[src/rtl/seg_pkg.sv]
// Shared definitions for the seven-segment scan path: active-low digit
// patterns, the scan FSM state type and the invalid-digit code.
package seg_pkg;

   localparam logic [6:0] SEG_0 = 7'b0000001;
   localparam logic [6:0] SEG_1 = 7'b1001111;
   localparam logic [6:0] SEG_2 = 7'b0010010;
   localparam logic [6:0] SEG_3 = 7'b0000110;
   localparam logic [6:0] SEG_4 = 7'b1001100;
   localparam logic [6:0] SEG_5 = 7'b0100100;
   localparam logic [6:0] SEG_6 = 7'b0100000;
   localparam logic [6:0] SEG_7 = 7'b0001111;
   localparam logic [6:0] SEG_8 = 7'b0000000;
   localparam logic [6:0] SEG_9 = 7'b0001100;

   localparam logic [3:0] DIGIT_INVALID = 4'hF;

   typedef enum logic [1:0] {
      ST_WAIT,
      ST_SETTLE,
      ST_HOLD
   } scan_state_t;

endpackage

[src/rtl/seg2bin.sv]
// Combinational decoder from an active-low {a..g} pattern back to a BCD digit;
// anything that is not one of the ten digit glyphs is flagged as an error.
module seg2bin
   import seg_pkg::*;
(
   input  logic [6:0] seg,
   output logic [3:0] digit,
   output logic       err
);

   always_comb begin
      digit = DIGIT_INVALID;
      err   = 1'b1;
      case (seg)
         SEG_0: begin digit = 4'd0; err = 1'b0; end
         SEG_1: begin digit = 4'd1; err = 1'b0; end
         SEG_2: begin digit = 4'd2; err = 1'b0; end
         SEG_3: begin digit = 4'd3; err = 1'b0; end
         SEG_4: begin digit = 4'd4; err = 1'b0; end
         SEG_5: begin digit = 4'd5; err = 1'b0; end
         SEG_6: begin digit = 4'd6; err = 1'b0; end
         SEG_7: begin digit = 4'd7; err = 1'b0; end
         SEG_8: begin digit = 4'd8; err = 1'b0; end
         SEG_9: begin digit = 4'd9; err = 1'b0; end
         default: ;
      endcase
   end

endmodule

[src/rtl/seg_scan_decoder.sv]
// Recovers a 4-digit BCD value from a multiplexed active-low anode/segment bus,
// publishing a frame only after it has repeated unchanged FRAMES_STABLE times.
module seg_scan_decoder
   import seg_pkg::*;
#(
   parameter int SETTLE        = 4,
   parameter int FRAMES_STABLE = 2
)(
   input  logic        clk,
   input  logic        rst,
   input  logic [3:0]  an,
   input  logic [6:0]  seg,
   output logic [15:0] bcd,
   output logic        valid,
   output logic        err,
   output logic [3:0]  digit_err
);

   localparam int CW = $clog2(SETTLE + 1);
   localparam int SW = $clog2(FRAMES_STABLE + 1);
   localparam logic [CW-1:0] SETTLE_C = CW'(SETTLE);
   localparam logic [SW-1:0] STABLE_C = SW'(FRAMES_STABLE);

   logic [3:0]    an_meta, an_sync;
   logic [6:0]    seg_meta, seg_sync;
   logic          an_onehot;
   logic [1:0]    an_idx;
   logic [3:0]    dec_digit;
   logic          dec_err;

   scan_state_t   state;
   logic [3:0]    cur_an;
   logic [CW-1:0] cnt;
   logic [3:0]    filled;
   logic [15:0]   slot_val;
   logic [3:0]    slot_err;
   logic          frame_done;

   logic [15:0]   prev_frame;
   logic [SW-1:0] stable_cnt, stable_next;
   logic          published;

   // Sync flops reset to the blanked (all-high) bus so the FSM starts in WAIT
   always_ff @(posedge clk) begin
      if (rst) begin
         an_meta  <= '1;
         an_sync  <= '1;
         seg_meta <= '1;
         seg_sync <= '1;
      end else begin
         an_meta  <= an;
         an_sync  <= an_meta;
         seg_meta <= seg;
         seg_sync <= seg_meta;
      end
   end

   always_comb begin
      an_onehot = 1'b1;
      an_idx    = 2'd0;
      case (an_sync)
         4'b1110: an_idx = 2'd0;
         4'b1101: an_idx = 2'd1;
         4'b1011: an_idx = 2'd2;
         4'b0111: an_idx = 2'd3;
         default: an_onehot = 1'b0;
      endcase
   end

   seg2bin u_seg2bin (
      .seg   (seg_sync),
      .digit (dec_digit),
      .err   (dec_err)
   );

   assign frame_done = (filled == 4'hF);

   // Scan FSM; also owns the slot registers so the filled mask has one driver
   always_ff @(posedge clk) begin
      if (rst) begin
         state    <= ST_WAIT;
         cur_an   <= '1;
         cnt      <= '0;
         filled   <= '0;
         slot_val <= '0;
         slot_err <= '0;
      end else begin
         if (frame_done)
            filled <= '0;
         case (state)
            ST_WAIT: begin
               if (an_onehot) begin
                  state  <= ST_SETTLE;
                  cur_an <= an_sync;
                  cnt    <= CW'(1);
               end
            end
            ST_SETTLE: begin
               if (!an_onehot) begin
                  state <= ST_WAIT;
               end else if (an_sync != cur_an) begin
                  cur_an <= an_sync;
                  cnt    <= CW'(1);
               end else if (cnt == SETTLE_C) begin
                  slot_val[{an_idx, 2'b00} +: 4] <= dec_digit;
                  slot_err[an_idx]               <= dec_err;
                  filled[an_idx]                 <= 1'b1;
                  state                          <= ST_HOLD;
               end else begin
                  cnt <= cnt + CW'(1);
               end
            end
            ST_HOLD: begin
               if (!an_onehot) begin
                  state <= ST_WAIT;
               end else if (an_sync != cur_an) begin
                  state  <= ST_SETTLE;
                  cur_an <= an_sync;
                  cnt    <= CW'(1);
               end
            end
            default: state <= ST_WAIT;
         endcase
      end
   end

   always_comb begin
      stable_next = SW'(1);
      if (slot_val == prev_frame)
         stable_next = (stable_cnt == STABLE_C) ? stable_cnt : stable_cnt + SW'(1);
   end

   // Frame evaluation runs in the cycle after the last slot fills
   always_ff @(posedge clk) begin
      if (rst) begin
         bcd        <= '0;
         valid      <= 1'b0;
         err        <= 1'b0;
         digit_err  <= '0;
         prev_frame <= '0;
         stable_cnt <= '0;
         published  <= 1'b0;
      end else begin
         valid <= 1'b0;
         err   <= 1'b0;
         if (frame_done) begin
            digit_err <= slot_err;
            if (|slot_err) begin
               err        <= 1'b1;
               stable_cnt <= '0;
            end else begin
               stable_cnt <= stable_next;
               prev_frame <= slot_val;
               if (stable_next == STABLE_C && (slot_val != bcd || !published)) begin
                  bcd       <= slot_val;
                  valid     <= 1'b1;
                  published <= 1'b1;
               end
            end
         end
      end
   end

endmodule

[config.mk]
export PLATFORM = asap7
export DESIGN_NAME = seg_scan_decoder
export DESIGN_NICKNAME = d
export VERILOG_FILES = /design/src/rtl/seg_pkg.sv /design/src/rtl/seg2bin.sv /design/src/rtl/seg_scan_decoder.sv
export SDC_FILE = /design/constraint.sdc
export NUM_CORES = 1
export LEC_CHECK = 0
export ABC_AREA = 1
export BUFFER_PORTS_ARGS = -buffer_cell BUFx2_ASAP7_75t_R
export CAP_MARGIN = 20
export CORE_MARGIN = 1
export CORE_UTILIZATION = 30
export CORNER = BC
export CTS_BUF_LIST = BUFx8_ASAP7_75t_R
export DETAILED_ROUTE_END_ITERATION = 8
export PLACE_DENSITY = 0.54
export SYNTH_ARGS = -nofsm -noshare
export SYNTH_HDL_FRONTEND = slang
export SYNTH_HIERARCHICAL = 1
export SYNTH_MINIMUM_KEEP_SIZE = 0
export SYNTH_SLANG_ARGS = --single-unit
[constraint.sdc]
# times in ps, capacitances in fF
create_clock -name clk -period 275 [get_ports clk]
set_clock_uncertainty 10 [all_clocks]
set_input_delay 55 -clock clk [delete_from_list [all_inputs] [get_ports clk]]
set_output_delay 55 -clock clk [all_outputs]
set_load 2 [all_outputs]
[asap7_excerpts/config.mk]
# From asap7/config.mk (excerpt)
# The design's config.mk overrides what is set with ?=.
export DONT_USE_CELLS          = *x1p*_ASAP7* *xp*_ASAP7*
export DONT_USE_CELLS          += SDF* ICG*
export IO_PLACER_H             ?= M4
export IO_PLACER_V             ?= M5
export PLACE_DENSITY ?= 0.60
export MIN_ROUTING_LAYER       ?= M2
export MIN_CLK_ROUTING_LAYER   ?= M4
export MAX_ROUTING_LAYER       ?= M7
[asap7_excerpts/tech.lef]
# From asap7/lef/asap7_tech_1x_201209.lef (excerpt)
LAYER M1
  TYPE ROUTING ;
  DIRECTION VERTICAL ;
  PITCH 0.036 ;
  WIDTH 0.018 ;
END M1
LAYER M2
  TYPE ROUTING ;
  DIRECTION HORIZONTAL ;
  WIDTH 0.018 ;
  PITCH 0.045 0.036 ;
END M2
LAYER M3
  TYPE ROUTING ;
  DIRECTION VERTICAL ;
  PITCH 0.036 ;
  WIDTH 0.018 ;
END M3
LAYER M4
  TYPE ROUTING ;
  DIRECTION HORIZONTAL ;
  PITCH 0.048 ;
  WIDTH 0.024 ;
END M4
LAYER M5
  TYPE ROUTING ;
  DIRECTION VERTICAL ;
  PITCH 0.048 ;
  WIDTH 0.024 ;
END M5
LAYER M6
  TYPE ROUTING ;
  DIRECTION HORIZONTAL ;
  PITCH 0.064 ;
  WIDTH 0.032 ;
END M6
LAYER M7
  TYPE ROUTING ;
  DIRECTION VERTICAL ;
  PITCH 0.064 ;
  WIDTH 0.032 ;
  TYPE ROUTING ;
  DIRECTION VERTICAL ;
END M7
# From asap7/lef/asap7sc7p5t_28_R_1x_220121a.lef (excerpt)
SITE asap7sc7p5t
  CLASS CORE ;
  SIZE 0.054 BY 0.270 ;
END asap7sc7p5t
[asap7_excerpts/setRC.tcl]
# From asap7/setRC.tcl (excerpt)
# kohm/um and fF/um, for estimates until the routed wires are extracted.
set_layer_rc -layer M2 -resistance 4.62311E-02 -capacitance 1.84542E-01
set_layer_rc -layer M3 -resistance 3.63251E-02 -capacitance 1.53955E-01
set_layer_rc -layer M4 -resistance 2.03083E-02 -capacitance 1.89434E-01
set_layer_rc -layer M5 -resistance 1.93005E-02 -capacitance 1.71593E-01
set_layer_rc -layer M6 -resistance 1.18619E-02 -capacitance 1.76146E-01
set_layer_rc -layer M7 -resistance 1.25311E-02 -capacitance 1.47030E-01
set_wire_rc -signal -resistance 3.23151E-02 -capacitance 1.73323E-01
set_wire_rc -clock -resistance 5.13971E-02 -capacitance 1.44549E-01
[asap7_excerpts/cells.lib]
/* Excerpt of the cell library that the flow read, with its values unchanged. It holds, for a
   selection of cell families, the type with the most total area after synthesis of the first run.
   It also covers part of the worst setup path after layout of the first run. Some of that path's
   arcs have their delay table, in full. The other tables are samples, cut to their first index
   points. All files have the units and conditions of the first. Other cells, attributes and tables
   are omitted. */
/* asap7/lib/NLDM/asap7sc7p5t_AO_RVT_FF_nldm_211120.lib.gz */
library (asap7sc7p5t_AO_RVT_FF_nldm_211120) {
  delay_model : table_lookup;
  capacitive_load_unit (1,ff);
  leakage_power_unit : "1pW";
  time_unit : "1ps";
  voltage_unit : "1V";
  nom_temperature : 0;
  nom_voltage : 0.77;
  operating_conditions (PVT_0P77V_0C) {
    process : 1;
    temperature : 0;
    voltage : 0.77;
  }
  cell (AOI21x1_ASAP7_75t_R) {
    area : 0.11664;
    leakage_power () {
      value : 80.7926;
    }
    pin (Y) {
      direction : output;
      function : "(!A1 * !B) + (!A2 * !B)";
      max_capacitance : 23.04;
    }
    pin (A1) {
      direction : input;
      capacitance : 1.23979;
    }
    pin (A2) {
      direction : input;
      capacitance : 1.08977;
    }
    pin (B) {
      direction : input;
      capacitance : 1.24162;
    }
  }
}
/* asap7/lib/NLDM/asap7sc7p5t_INVBUF_RVT_FF_nldm_220122.lib.gz */
library (asap7sc7p5t_INVBUF_RVT_FF_nldm_211120) {
  cell (INVx1_ASAP7_75t_R) {
    area : 0.04374;
    leakage_power () {
      value : 32.6162;
    }
    pin (Y) {
      direction : output;
      function : "!A";
      max_capacitance : 46.08;
    }
    pin (A) {
      direction : input;
      capacitance : 0.683716;
    }
  }
}
/* asap7/lib/NLDM/asap7sc7p5t_SIMPLE_RVT_FF_nldm_211120.lib.gz */
library (asap7sc7p5t_SIMPLE_RVT_FF_nldm_250407) {
  lu_table_template (delay_template_7x7) {
    variable_1 : input_net_transition;
    variable_2 : total_output_net_capacitance;
  }
  cell (AND3x1_ASAP7_75t_R) {
    area : 0.08748;
    pin (Y) {
      direction : output;
      function : "(A * B * C)";
      max_capacitance : 46.08;
      timing () {
        related_pin : "A";
        timing_sense : positive_unate;
        timing_type : combinational;
        cell_rise (delay_template_7x7) {
          index_1 ("5, 10, 20, 40, 80, 160, 320");
          index_2 ("0.72, 1.44, 2.88, 5.76, 11.52, 23.04, 46.08");
          values ( \
            "16.0344, 18.6404, 23.0903, 31.0843, 46.3355, 76.5464, 136.823", \
            "17.3127, 19.9042, 24.3472, 32.3537, 47.6155, 77.8285, 138.107", \
            "19.8466, 22.4517, 26.9087, 34.9106, 50.1874, 80.3965, 140.697", \
            "23.2598, 25.891, 30.4629, 38.6268, 53.9673, 84.1819, 144.492", \
            "28.0943, 30.7526, 35.2763, 43.4149, 58.9087, 89.3045, 149.595", \
            "34.8629, 37.6854, 42.2992, 50.426, 65.7889, 96.2693, 156.899", \
            "44.3464, 47.5245, 52.4611, 60.7998, 76.2058, 106.644, 167.15" \
          );
        }
      }
    }
    pin (A) {
      direction : input;
      capacitance : 0.653322;
    }
    pin (B) {
      direction : input;
      capacitance : 0.612447;
    }
    pin (C) {
      direction : input;
      capacitance : 0.645417;
    }
  }
  cell (NAND3x1_ASAP7_75t_R) {
    area : 0.16038;
    cell_leakage_power : 109.163;
    leakage_power () {
      value : 109.163;
    }
    pin (Y) {
      direction : output;
      function : "(!A) + (!B) + (!C)";
      max_capacitance : 46.08;
    }
    pin (A) {
      direction : input;
      capacitance : 1.42068;
    }
    pin (B) {
      direction : input;
      capacitance : 1.38196;
    }
    pin (C) {
      direction : input;
      capacitance : 1.33341;
    }
  }
  cell (NOR2x2_ASAP7_75t_R) {
    area : 0.1458;
    pin (Y) {
      direction : output;
      function : "(!A * !B)";
      max_capacitance : 92.16;
      timing () {
        related_pin : "B";
        timing_sense : negative_unate;
        timing_type : combinational;
        cell_rise (delay_template_7x7) {
          index_1 ("5, 10, 20, 40, 80, 160, 320");
          index_2 ("1.44, 2.88, 5.76, 11.52, 23.04, 46.08, 92.16");
          values ( \
            "6.09016, 8.06951, 11.8775, 19.3542, 34.1921, 63.8194, 123.039", \
            "7.48035, 9.57951, 13.4041, 20.9057, 35.7729, 65.4195, 124.63", \
            "9.25752, 12.0381, 16.54, 24.08, 38.9748, 68.6449, 127.871", \
            "11.6423, 15.2468, 21.14, 30.3126, 45.4381, 75.0007, 134.34", \
            "14.76, 19.5049, 27.2185, 39.2934, 57.8292, 88.1072, 147.358", \
            "18.9692, 25.131, 35.1373, 51.0353, 75.4672, 112.901, 173.518", \
            "24.5708, 32.5985, 45.5831, 66.4232, 98.5469, 147.987, 223.113" \
          );
        }
      }
    }
    pin (A) {
      direction : input;
      capacitance : 2.10831;
    }
    pin (B) {
      direction : input;
      capacitance : 2.22658;
    }
  }
  cell (XNOR2x2_ASAP7_75t_R) {
    area : 0.16038;
    cell_leakage_power : 154.365;
    leakage_power () {
      value : 154.365;
    }
    pin (Y) {
      direction : output;
      function : "(A * B) + (!A * !B)";
      max_capacitance : 92.16;
    }
    pin (A) {
      direction : input;
      capacitance : 1.08224;
    }
    pin (B) {
      direction : input;
      capacitance : 1.01434;
    }
  }
}
/* asap7/lib/NLDM/asap7sc7p5t_SEQ_RVT_FF_nldm_220123.lib */
library (asap7sc7p5t_SEQ_RVT_FF_nldm_220123) {
  power_lut_template (passive_power_template_7x1) {
    variable_1 : input_transition_time;
  }
  cell (DFFHQNx1_ASAP7_75t_R) {
    area : 0.2916;
    leakage_power () {
      value : 150.698;
    }
    pin (QN) {
      direction : output;
      function : "IQN";
      max_capacitance : 46.08;
    }
    pin (CLK) {
      direction : input;
      capacitance : 0.52201;
      internal_power () {
        when : "(!D * !QN)";
        fall_power (passive_power_template_7x1) {
          index_1 ("5, 10");
          values ( \
            "0.729938, 0.724046" \
          );
        }
      }
    }
    pin (D) {
      direction : input;
      capacitance : 0.62135;
    }
    ff (IQN,IQNN) {
      clocked_on : "CLK";
      next_state : "!D";
    }
  }
}
# == Cells and area after synthesis of the first run, for the excerpt's cell types ==
# synth_cells_by_type
cell_type,n,area_um2
DFFHQNx1,96,27.994
AOI21x1,61,7.115
NAND3x1,40,6.415
XNOR2x2,24,3.849
INVx1,79,3.455
NOR2x2,9,1.312
AND3x1,10,0.875
other types (23),247,24.640
total,566,75.656

# == Slew, load and delay along the final worst setup path of the first run ==
# With extracted wires. A load is pins plus wire; the timer also models wire resistance, so a delay can differ from the table's value at that load.
# layout_path_start
kind,flip-flop to flip-flop
launch_clk_at_ps,42.8
# layout_path_arcs
cell_type,pins,edges,input_wire_delay_ps,input_transition_ps,fanout,output_load_fF,arc_delay_ps,out_arrival_ps
DFFHQNx1,CLK->QN,rise->fall,0.0,15.1,5,6.59,55.1,98.0
NOR2x2,B->Y,fall->rise,0.5,43.6,3,2.39,14.3,112.7
AND3x1,A->Y,rise->rise,0.3,18.6,2,3.25,27.4,140.4
NOR2x2,A->Y,rise->fall,0.3,24.6,3,4.12,15.5,156.2
NAND2x2,B->Y,fall->rise,0.5,18.3,3,3.85,13.8,170.5
NAND2x2,B->Y,rise->fall,0.5,19.5,1,2.26,8.9,179.9
NOR2x2,B->Y,fall->rise,0.2,11.5,8,13.48,22.2,202.2
BUFx3,A->Y,rise->rise,2.6,47.5,12,18.06,34.6,239.4
NAND3x1,A->Y,rise->fall,3.6,43.6,1,1.50,12.6,255.6
AOI21x1,A1->Y,fall->rise,0.2,18.2,1,0.71,9.2,265.0
# layout_capture
arrival_time_ps,265.1
t_required_ps,293.9
slack_ps,28.8

==> reports/qor_table.md, run 1 <==
| Quantity | Value |
|:---|:---|
| Average vias per placed instance | 5.97 |
| Area share of fa/ha/maj cells after synthesis | 0% |
| Routed length per placed instance | 1.72 um |
| Xor/xnor cell area share of the yosys netlist | 7.63% |
| Mapped Avg Cell Area | 0.134 sq um |
| Clk Latency, worst-skew pair | 44 ps |
| Max-Cap Viols | 0 |
| Wire length reported by the detailed router | 1240 um |
| Setup crit end kind | register |
| Result of the run | finished, final reports clean |
| Critical path's largest stage delay | 55 ps |
| Synthesized netlist cell count | 566 |
| Number of remaining DRC errors | 0 |
| Simple logic cell fraction of the synthesized area | 28.4% |
| Signed area change from the synthesized netlist to the final layout | 9.83% |
| Fin crit share | 89.5% |
| Clock transition at path regs | 18 ps |
| Final Hold Viols | 0 |
| Compound-Gate Fraction of Synth Area | 18.8% |
| Buffers inserted during post-CTS setup optimization | 0 |
| Overall power consumption | 0.00100 W |
| Combined global-route utilization of all metal layers | 4.90% |
| Area of the core | 248 sq um |
| Total of flip-flops plus latches after synthesis | 96 |
| Worst EP required | 294 ps |
| DRC violation total after the first TritonRoute iteration | 48 |
| Slowest cell on the critical path | DFFHQNx1_ASAP7_75t_R |
| Count of H-tree levels built during CTS | 3 |
| Final Max Tran Viols | 0 |
| Total via count in the routed design | 4294 |
| Ant diodes | 0 |
| Ys Warns | 33 |
| Number of nets in the final layout | 611 |
| # setup viols final | 0 |
| Worst EP arrival | 265 ps |
| Highest ir drop seen on vdd | 3.37 mV |
| Most frequent standard cell in the layout excluding fill and tap cells | DFFHQNx1_ASAP7_75t_R |
| GRT Residual Overflow | 0 |
| Hold_buf cts | 0 |
| Post-cts gate resize count | 0 |
| Total Negative Setup Slacks | 0 ps |
| Max transition margin | 68.8% |
| Number of buffers inserted during clock tree synthesis | 9 |
| Fraction of layout instances using a drive strength above 1 | 27.4% |
| Most frequent cells in the layout | DFFHQNx1_ASAP7_75t_R (96), INVx1_ASAP7_75t_R (79), AOI21x1_ASAP7_75t_R (61), NAND2x1_ASAP7_75t_R (51), NAND3x1_ASAP7_75t_R (40) |
| Overall die area | 320 sq um |
| Setup repair after global routing missed its margin | no |
| Power density of the placed cells | 12100 nW/um^2 |
| Crit Path Max Fanout | 12 |
| Die height | 17.9 um |
| Syn nets | 579 |
| Most prevalent standard cell on the critical path | NOR2x2_ASAP7_75t_R |
| P_int | 0.000732 W |
| DPL Wire Length | 952 um |
| Period minus WS final | 246 ps |
| Number of global-route vias before repair | 4276 |
| Port-buffer cells | 34 |
| Final Core Density | 33.5% |
| Global-route wire length before repair | 2020 um |
| Switch Pwr | 0.000270 W |
| Global placer's final weighted congestion | 0.528 |
| Antenna-violating nets left | 0 |
| Synthesized cell area | 75.7 sq um |
| Slew of the pin with the lowest slew margin | 99.9 ps |
| Path type of the worst setup path | reg2reg |
| Part of the Yosys area used for sequential elements | 37.0% |
| Cell family with the largest share of critical-path delay | simple AND/OR/NAND/NOR gates |
| Die X | 17.9 um |
| Combinational family with the most area after synthesis | simple AND/OR/NAND/NOR gates |
| Leakage dissipation | 53.4 nW |
| Sequential Power Share | 54.0% |
| Unique masters post-synth | 30 |
| CTS tree | built |
| Detailed-router iteration count before antenna repair | 2 |
| Ordered cell list for the critical path | NOR2x2, AND3x1, NOR2x2, NAND2x2, NAND2x2, NOR2x2, BUFx3, NAND3x1, AOI21x1 |
| Startpoint types | register |
| Buffer and inverter count on the worst path | 1 |
| Sink Count | 96 |
| Maximum number of pins on one net before global-route repair | 41 |
| Clock root buffer | BUFx8_ASAP7_75t_R |
| Combinational group share of total power | 7.5% |
| Maximum clock insertion buffer count | 2 |
| Final Hold Slack | 12.9 ps |
| Top achievable clock speed | 4060 MHz |
| Initial standard-cell utilization of the core | 30.5% |
| Path class of the lowest-slack min-delay path | in2reg |
| Number of top-level pins | 35 |
| Total number of placement rows | 58 |
| Switching share of power | 26.9% |
| Clock Power Share | 38.6% |
worst register-to-register path: cells and delay by family, from the launching register on:
kind            cells  stage delay, ps
simple gates        7             120
flops               1              55
buf+inv             1              37
compound gates      1               9
state kept, by name, indices dropped and copies added, names as in the netlist, 2 cells and up:
register,count
an_meta,4
an_sync,4
bcd,16
cnt,3
cur_an,4
digit_err,4
filled,4
prev_frame,16
seg_meta,7
seg_sync,7
slot_err,4
slot_val,16
stable_cnt,2
state,2
through the flow:
| stage | worst slack, ps | instances | area (sq um) |
|---|---|---|---|
| detailed placement | 33.6 | 703 | 80.5 |
| global placement | 35.3 | 703 | 80.5 |
| floorplan | 46.8 | 566 | 75.7 |
| global route | 20.2 | 719 | 83.1 |
| CTS | 30.7 | 719 | 83.1 |
| finish | 28.8 | 719 | 83.1 |
Yosys cell counts:
| master | n | share of area [%] |
|---|---|---|
| OR4x1_ASAP7_75t_R | 3 | 0.40 |
| NAND2x2_ASAP7_75t_R | 11 | 2.1 |
| AOI21x1_ASAP7_75t_R | 61 | 9.4 |
| INVx2_ASAP7_75t_R | 4 | 0.31 |
| XNOR2x2_ASAP7_75t_R | 24 | 5.1 |
| XOR2x2_ASAP7_75t_R | 12 | 2.5 |
| OR2x2_ASAP7_75t_R | 14 | 1.6 |
| BUFx6f_ASAP7_75t_R | 1 | 0.19 |
| AND4x1_ASAP7_75t_R | 4 | 0.54 |
| NOR3x2_ASAP7_75t_R | 1 | 0.39 |
| BUFx4f_ASAP7_75t_R | 1 | 0.15 |
| NOR2x2_ASAP7_75t_R | 9 | 1.7 |
| NAND3x2_ASAP7_75t_R | 1 | 0.39 |
| BUFx3_ASAP7_75t_R | 3 | 0.35 |
| OAI21x1_ASAP7_75t_R | 29 | 4.5 |
| BUFx12f_ASAP7_75t_R | 1 | 0.35 |
| INVx3_ASAP7_75t_R | 1 | 0.096 |
| AOI22x1_ASAP7_75t_R | 1 | 0.19 |
| OA21x2_ASAP7_75t_R | 11 | 1.5 |
| INVx1_ASAP7_75t_R | 79 | 4.6 |
| INVx4_ASAP7_75t_R | 1 | 0.12 |
| AO21x1_ASAP7_75t_R | 28 | 3.2 |
| NOR2x1_ASAP7_75t_R | 36 | 4.2 |
| AND2x4_ASAP7_75t_R | 2 | 0.39 |
| NAND3x1_ASAP7_75t_R | 40 | 8.5 |
| AND2x2_ASAP7_75t_R | 10 | 1.2 |
| NAND2x1_ASAP7_75t_R | 51 | 5.9 |
| BUFx2_ASAP7_75t_R | 21 | 2.0 |
| AND3x1_ASAP7_75t_R | 10 | 1.2 |
| DFFHQNx1_ASAP7_75t_R | 96 | 37 |
layer usage:
layer / GRT usage, % / vias up / wire length [um]
M7: 0 / - / 0
M6: 0 / 0 / 0
M5: 1.42 / 0 / 28
M4: 1.24 / 30 / 41
M3: 10.4 / 95 / 639
M2: 10.7 / 2321 / 525
M1: - / 1848 / -
power groups by stage:
stage | logic [W] | registers [W] | clock network (W)
after floorplan | 0.0000662 | 0.000559 | 0
after global placement | 0.0000747 | 0.000559 | 0
after detailed placement | 0.0000754 | 0.000559 | 0
after CTS | 0.0000755 | 0.000541 | 0.000393
after global routing | 0.0000787 | 0.000541 | 0.000408
final | 0.0000748 | 0.000541 | 0.000386
layout make-up:
type                            instances  area [sq um]
Clock buffer                            9          1.57
Sequential cell                        96          28.0
Tap cell                              116          3.38
Multi-Input combinational cell        358          41.5
Fill cell                            1108           165
Inverter                               85          3.85
Clock inverter                          7         0.977
Timing Repair Buffer                   48          3.82
cells by family after synthesis:
| logic type | Yosys count |
|---|---|
| compound gates | 130 |
| flops | 96 |
| xor+xnor | 36 |
| simple gates | 192 |
| buf+inv | 112 |
worst paths after layout:
path | cells after the start | slack (ps) | endpoint | start
worst max-delay path | 9 | 29 | slot_val[10] | an_sync[1]
worst min-delay path | 2 | 13 | seg_meta[5] | seg[5]
worst max register to register | 9 | 29 | slot_val[10] | an_sync[1]
worst min register to register | 1 | 19 | an_sync[2] | an_meta[2]
Note: power is estimated with default switching activity, not from simulation.
==> run 2: changes to the inputs <==
- CORE_MARGIN: 1 -> not set
- MAX_ROUTING_LAYER: not set -> M5
==> run 2 against run 1 <==
Sequential cell count unchanged. Critical path depth unchanged. Sequential power hardly changed. Die area unchanged. First-iteration DRC count up 33%. Combinational power barely moved. Fmax hardly changed. Register-to-register slack barely moved. Core utilization up 0.20 points. Cell count did not move. Non-clock buffer count did not move. Global-route usage is 1.5 points higher. Critical path type unchanged. Critical endpoint unchanged.
==> reports/qor_table.md, run 2 (same netlist as run 1, synthesis figures left out) <==
| Quantity | Value |
|:---|:---|
| Result of the run | finished, final reports clean |
| Antenna-violating nets left | 0 |
| Period minus WS final | 246 ps |
| Global placer's final weighted congestion | 0.574 |
| Combinational group share of total power | 7.3% |
| Final Hold Viols | 0 |
| Ordered cell list for the critical path | NOR2x2, AND3x1, NOR2x2, NAND2x2, NAND2x2, NOR2x2, BUFx3, NAND3x1, AOI21x1 |
| Worst setup slack before clock tree synthesis | 33.0 ps |
| Setup crit end kind | register |
| Total number of placement rows | 58 |
| Average vias per placed instance | 5.96 |
| # setup viols final | 0 |
| Ant diodes | 0 |
| Sequential Power Share | 53.0% |
| Number of nets in the final layout | 611 |
| Max-Cap Viols | 0 |
| P_int | 0.000737 W |
| Combined global-route utilization of all metal layers | 6.44% |
| Post-cts gate resize count | 0 |
| Buffers inserted during post-CTS setup optimization | 0 |
| Final worst-path setup slack | 28.9 ps |
| Die height | 17.9 um |
| Count of H-tree levels built during CTS | 3 |
| Worst EP arrival | 266 ps |
| DRC violation total after the first TritonRoute iteration | 64 |
| Global-route wire length before repair | 2050 um |
| Startpoint types | register |
| DPL Wire Length | 943 um |
| Signed area change from the synthesized netlist to the final layout | 10.5% |
| Highest ir drop seen on vdd | 3.61 mV |
| Final Core Density | 33.7% |
| Number of top-level pins | 35 |
| Detailed-router iteration count before antenna repair | 3 |
| Slew of the pin with the lowest slew margin | 98.9 ps |
| Maximum number of pins on one net before global-route repair | 42 |
| Number of global-route vias before repair | 4295 |
| Die X | 17.9 um |
| Number of buffers inserted during clock tree synthesis | 9 |
| Worst reg2reg startpoint | an_sync[1] |
| Path class of the lowest-slack min-delay path | in2reg |
| Most prevalent standard cell on the critical path | NOR2x2_ASAP7_75t_R |
| Sink Count | 96 |
| Area of the core | 248 sq um |
| GRT Residual Overflow | 0 |
| Clock transition at path regs | 17 ps |
| Hold_buf cts | 0 |
| Maximum clock insertion buffer count | 2 |
| Power density of the placed cells | 12200 nW/um^2 |
| Switching share of power | 27.7% |
| Most frequent cells in the layout | DFFHQNx1_ASAP7_75t_R (96), INVx1_ASAP7_75t_R (79), AOI21x1_ASAP7_75t_R (61), NAND2x1_ASAP7_75t_R (51), NAND3x1_ASAP7_75t_R (40) |
| Worst EP required | 295 ps |
| Initial standard-cell utilization of the core | 30.5% |
| Crit. Startpoint | an_sync[1] |
| Max transition margin | 69.1% |
| Origin of the worst min-delay path | an[0] |
| Leakage dissipation | 53.6 nW |
| Most frequent standard cell in the layout excluding fill and tap cells | DFFHQNx1_ASAP7_75t_R |
| Total Negative Setup Slacks | 0 ps |
| Port-buffer cells | 34 |
| Total via count in the routed design | 4284 |
| Clk Latency, worst-skew pair | 44 ps |
| Clock root buffer | BUFx8_ASAP7_75t_R |
| Final Max Tran Viols | 0 |
| CTS tree | built |
| Overall power consumption | 0.00102 W |
| Wire length reported by the detailed router | 1250 um |
| Fraction of layout instances using a drive strength above 1 | 27.4% |
| Crit Path Max Fanout | 12 |
| Setup repair after global routing missed its margin | no |
| Critical path's largest stage delay | 56 ps |
| Routed length per placed instance | 1.74 um |
| Switch Pwr | 0.000282 W |
| Top achievable clock speed | 4060 MHz |
| Slowest cell on the critical path | DFFHQNx1_ASAP7_75t_R |
| Clock Power Share | 39.6% |
| Number of remaining DRC errors | 0 |
| Fin crit share | 89.5% |
| Overall die area | 320 sq um |
| Path type of the worst setup path | reg2reg |
| Biggest regs | bcd: 16 flops, prev_frame: 16 flops, slot_val: 16 flops |
==> run 2: cell count changes in the layout (fill, tap and decap cells not counted) <==
| cell | delta |
|---|---|
| INVx4_ASAP7_75t_R | -1 |
| INVx8_ASAP7_75t_R | -1 |
| INVx5_ASAP7_75t_R | +1 |
| CKINVDCx10_ASAP7_75t_R | +1 |
| INVx3_ASAP7_75t_R | -1 |
| CKINVDCx6p67_ASAP7_75t_R | +1 |
==> run 2: power groups by stage <==
stage | Combinational (W) | Sequential, W | Clock [W]
floorplan | 0.0000662 | 0.000559 | 0
global placement | 0.0000747 | 0.000559 | 0
detailed placement | 0.0000753 | 0.000559 | 0
CTS | 0.0000754 | 0.000541 | 0.000412
global route | 0.0000785 | 0.000540 | 0.000425
finish | 0.0000749 | 0.000541 | 0.000404
==> run 2: area by class of cell <==
class | count | area (sq um)
clock buffer | 9 | 1.57
clock inverter | 7 | 1.47
multi-input combinational | 358 | 41.5
sequential | 96 | 28.0
timing repair buffer | 48 | 3.82
tap | 116 | 3.38
inverter | 85 | 3.85
fill | 1121 | 164
==> run 2: layer usage <==
| layer | wire length, um | GRT usage (%) |
|---|---|---|
| M7 | 0 | - |
| M6 | 0 | - |
| M5 | 33 | 1.56 |
| M4 | 38 | 1.17 |
| M3 | 636 | 10.4 |
| M2 | 539 | 10.9 |
==> run 2: final timing paths <==
kind                  end  slack, ps  depth (start not counted)
min            an_meta[0]         13                          2
max          slot_val[10]         29                          9
max reg2reg  slot_val[10]         29                          9
min reg2reg    an_sync[1]         19                          1
==> run 2: per-stage QoR <==
step | hold slack (ps) | cell area (sq um) | std cells
after global routing | 10.5 | 83.6 | 719
after floorplan | 20.4 | 75.7 | 566
final | 13.3 | 83.6 | 719
after CTS | 11.4 | 83.6 | 719
after detailed placement | 20.6 | 80.5 | 703
after global placement | 20.5 | 80.5 | 703
==> run 2: worst max-delay path, delay by kind of cell, from the launching register on <==
kind                   cells  cell delay, ps
and+or+nand+nor            7             114
buffers and inverters      1              35
AOI/OAI and AO/OA          1               9
DFF                        1              56
==> run 3: changes to the inputs <==
- CTS_BUF_LIST: BUFx8_ASAP7_75t_R -> not set
==> run 3 against run 2 <==
Register-to-register slack worse by 2 ps. Global-route usage hardly changed. Cell area is 0.78% lower. Non-clock buffer count stayed put. Via count is 0.33% higher. Sequential share of layout area is 0.26 points higher. Fmax is 0.91% lower. Worst hold slack worse by 8.7 ps. Power is 7.5% lower. Clock-buffer cell count stayed put. Highest routed layer unchanged.
==> reports/qor_table.md, run 3 (same netlist as run 1, synthesis figures left out) <==
| Quantity | Value |
|:---|:---|
| Buffer and inverter count on the worst path | 1 |
| Number of top-level pins | 35 |
| Max-Cap Viols | 0 |
| Total Negative Setup Slacks | 0 ps |
| # setup viols final | 0 |
| Hold endpoint | seg_meta[4] |
| Sink Count | 96 |
| Path type of the worst setup path | reg2reg |
| Most frequent standard cell in the layout excluding fill and tap cells | DFFHQNx1_ASAP7_75t_R |
| Setup slack on the worst flop-to-flop path | 27 ps |
| Final Hold Slack | 4.68 ps |
| Combined global-route utilization of all metal layers | 6.42% |
| Maximum number of pins on one net before global-route repair | 42 |
| Setup crit end kind | register |
| Fin crit share | 90.3% |
| Startpoint types | register |
| Top achievable clock speed | 4030 MHz |
| Origin of the worst min-delay path | seg[4] |
| Routed length per placed instance | 1.73 um |
| Clk Latency, worst-skew pair | 52 ps |
| Final Core Density | 33.5% |
| Port-buffer cells | 34 |
| Fraction of layout instances using a drive strength above 1 | 27.4% |
| Buffers inserted during post-CTS setup optimization | 0 |
| Period minus WS final | 248 ps |
| Critical path's largest stage delay | 59 ps |
| Ant diodes | 0 |
| Signed area change from the synthesized netlist to the final layout | 9.62% |
| Area of the core | 248 sq um |
| Maximum clock insertion buffer count | 2 |
| Post-cts gate resize count | 0 |
| Number of cells traversed by the worst register-to-register path | 7 |
| Number of buffers inserted during clock tree synthesis | 9 |
| Worst reg2reg startpoint | an_sync[1] |
| GRT Residual Overflow | 0 |
| Initial standard-cell utilization of the core | 30.5% |
| Fill cell total of the finished layout | 1120 |
| Antenna-violating nets left | 0 |
| End of the worst register-to-register path | slot_val[10] |
| Number of remaining DRC errors | 0 |
| Max transition margin | 68.9% |
| Hold_buf cts | 0 |
| Path class of the lowest-slack min-delay path | in2reg |
| Overall power consumption | 0.000943 W |
| Slowest cell on the critical path | DFFHQNx1_ASAP7_75t_R |
| DRC violation total after the first TritonRoute iteration | 59 |
| Result of the run | finished, final reports clean |
| Total via count in the routed design | 4298 |
| Overall die area | 320 sq um |
| Worst EP arrival | 276 ps |
| Total number of placement rows | 58 |
| Final Hold Viols | 0 |
| Global placer's final weighted congestion | 0.574 |
| Average vias per placed instance | 5.98 |
| Clock root buffer | BUFx4_ASAP7_75t_R |
| Die height | 17.9 um |
| Most frequent cells in the layout | DFFHQNx1_ASAP7_75t_R (96), INVx1_ASAP7_75t_R (79), AOI21x1_ASAP7_75t_R (61), NAND2x1_ASAP7_75t_R (51), NAND3x1_ASAP7_75t_R (40) |
| Cell family with the largest share of critical-path delay | simple AND/OR/NAND/NOR gates |
| CTS tree | built |
| Seq. cell area | 28.0 sq um |
| Count of H-tree levels built during CTS | 3 |
| Hold path depth | 2 |
| DPL Wire Length | 943 um |
| Wire length reported by the detailed router | 1250 um |
| Biggest regs | bcd: 16 flops, prev_frame: 16 flops, slot_val: 16 flops |
| Leakage dissipation | 52.9 nW |
| Ordered cell list for the critical path | XNOR2x2, NAND2x1, OR4x1, NOR2x2, BUFx3, NAND3x1, AOI21x1 |
| Crit Path Max Fanout | 12 |
| Clock transition at path regs | 25 ps |
| Power density of the placed cells | 11400 nW/um^2 |
| Worst EP required | 303 ps |
| Number of global-route vias before repair | 4276 |
| Final Max Tran Viols | 0 |
| Global-route wire length before repair | 2040 um |
| Die X | 17.9 um |
| Highest ir drop seen on vdd | 3.14 mV |
| Setup repair after global routing missed its margin | no |
| Slew of the pin with the lowest slew margin | 99.5 ps |
| Footprint of the multi-input gates | 41.5 sq um |
| Detailed-router iteration count before antenna repair | 3 |
| Number of nets in the final layout | 611 |
[run 3: layout make-up]
class | count | share of cell area (%)
Tap cell | 116 | 4.08
Inverter | 85 | 4.64
Clock buffer | 9 | 1.11
Clock inverter | 7 | 1.78
Multi-Input combinational cell | 358 | 50.0
Timing Repair Buffer | 48 | 4.61
Sequential cell | 96 | 33.8
[run 3: worst register-to-register path, stage delays in order, from the launching register on]
cell	delay, ps
DFFHQNx1_ASAP7_75t_R	59
XNOR2x2_ASAP7_75t_R	28
NAND2x1_ASAP7_75t_R	12
OR4x1_ASAP7_75t_R	36
NOR2x2_ASAP7_75t_R	26
BUFx3_ASAP7_75t_R	38
NAND3x1_ASAP7_75t_R	16
AOI21x1_ASAP7_75t_R	9
[run 3: stage by stage]
step / worst slack, ps / area (sq um) / std cells
after floorplan: 46.8 / 75.7 / 566
after global placement: 34.8 / 80.5 / 703
after detailed placement: 33.0 / 80.5 / 703
after CTS: 28.5 / 82.9 / 719
after global routing: 18.7 / 82.9 / 719
final: 26.7 / 82.9 / 719
[run 3: worst max-delay path by stage]
| stage | startpoint | end | slack (ps) | cells after the start |
|---|---|---|---|---|
| after CTS | an_sync[1] | slot_val[10] | 29 | 7 |
| after detailed placement | an_sync[1] | slot_val[4] | 33 | 7 |
| after global placement | an_sync[1] | slot_val[4] | 35 | 7 |
| after global routing | an_sync[1] | slot_val[10] | 19 | 9 |
| final | an_sync[1] | slot_val[10] | 27 | 7 |
| after floorplan | an_sync[1] | slot_val[10] | 47 | 10 |
[run 3: where the power goes]
part           switching [W]  leakage, nW  internal, W
Clock               0.000222         1.44     0.000108
Sequential        0.00000666         15.1     0.000531
Combinational      0.0000474         36.4    0.0000274
[run 3: metal layers]
layer	up-vias	wire length, um	GRT usage, %
M1	1848	-	-
M3	93	640	10.4
M5	0	32	1.56
M7	-	0	-
M6	0	0	-
M4	28	37	1.17
M2	2329	534	10.8
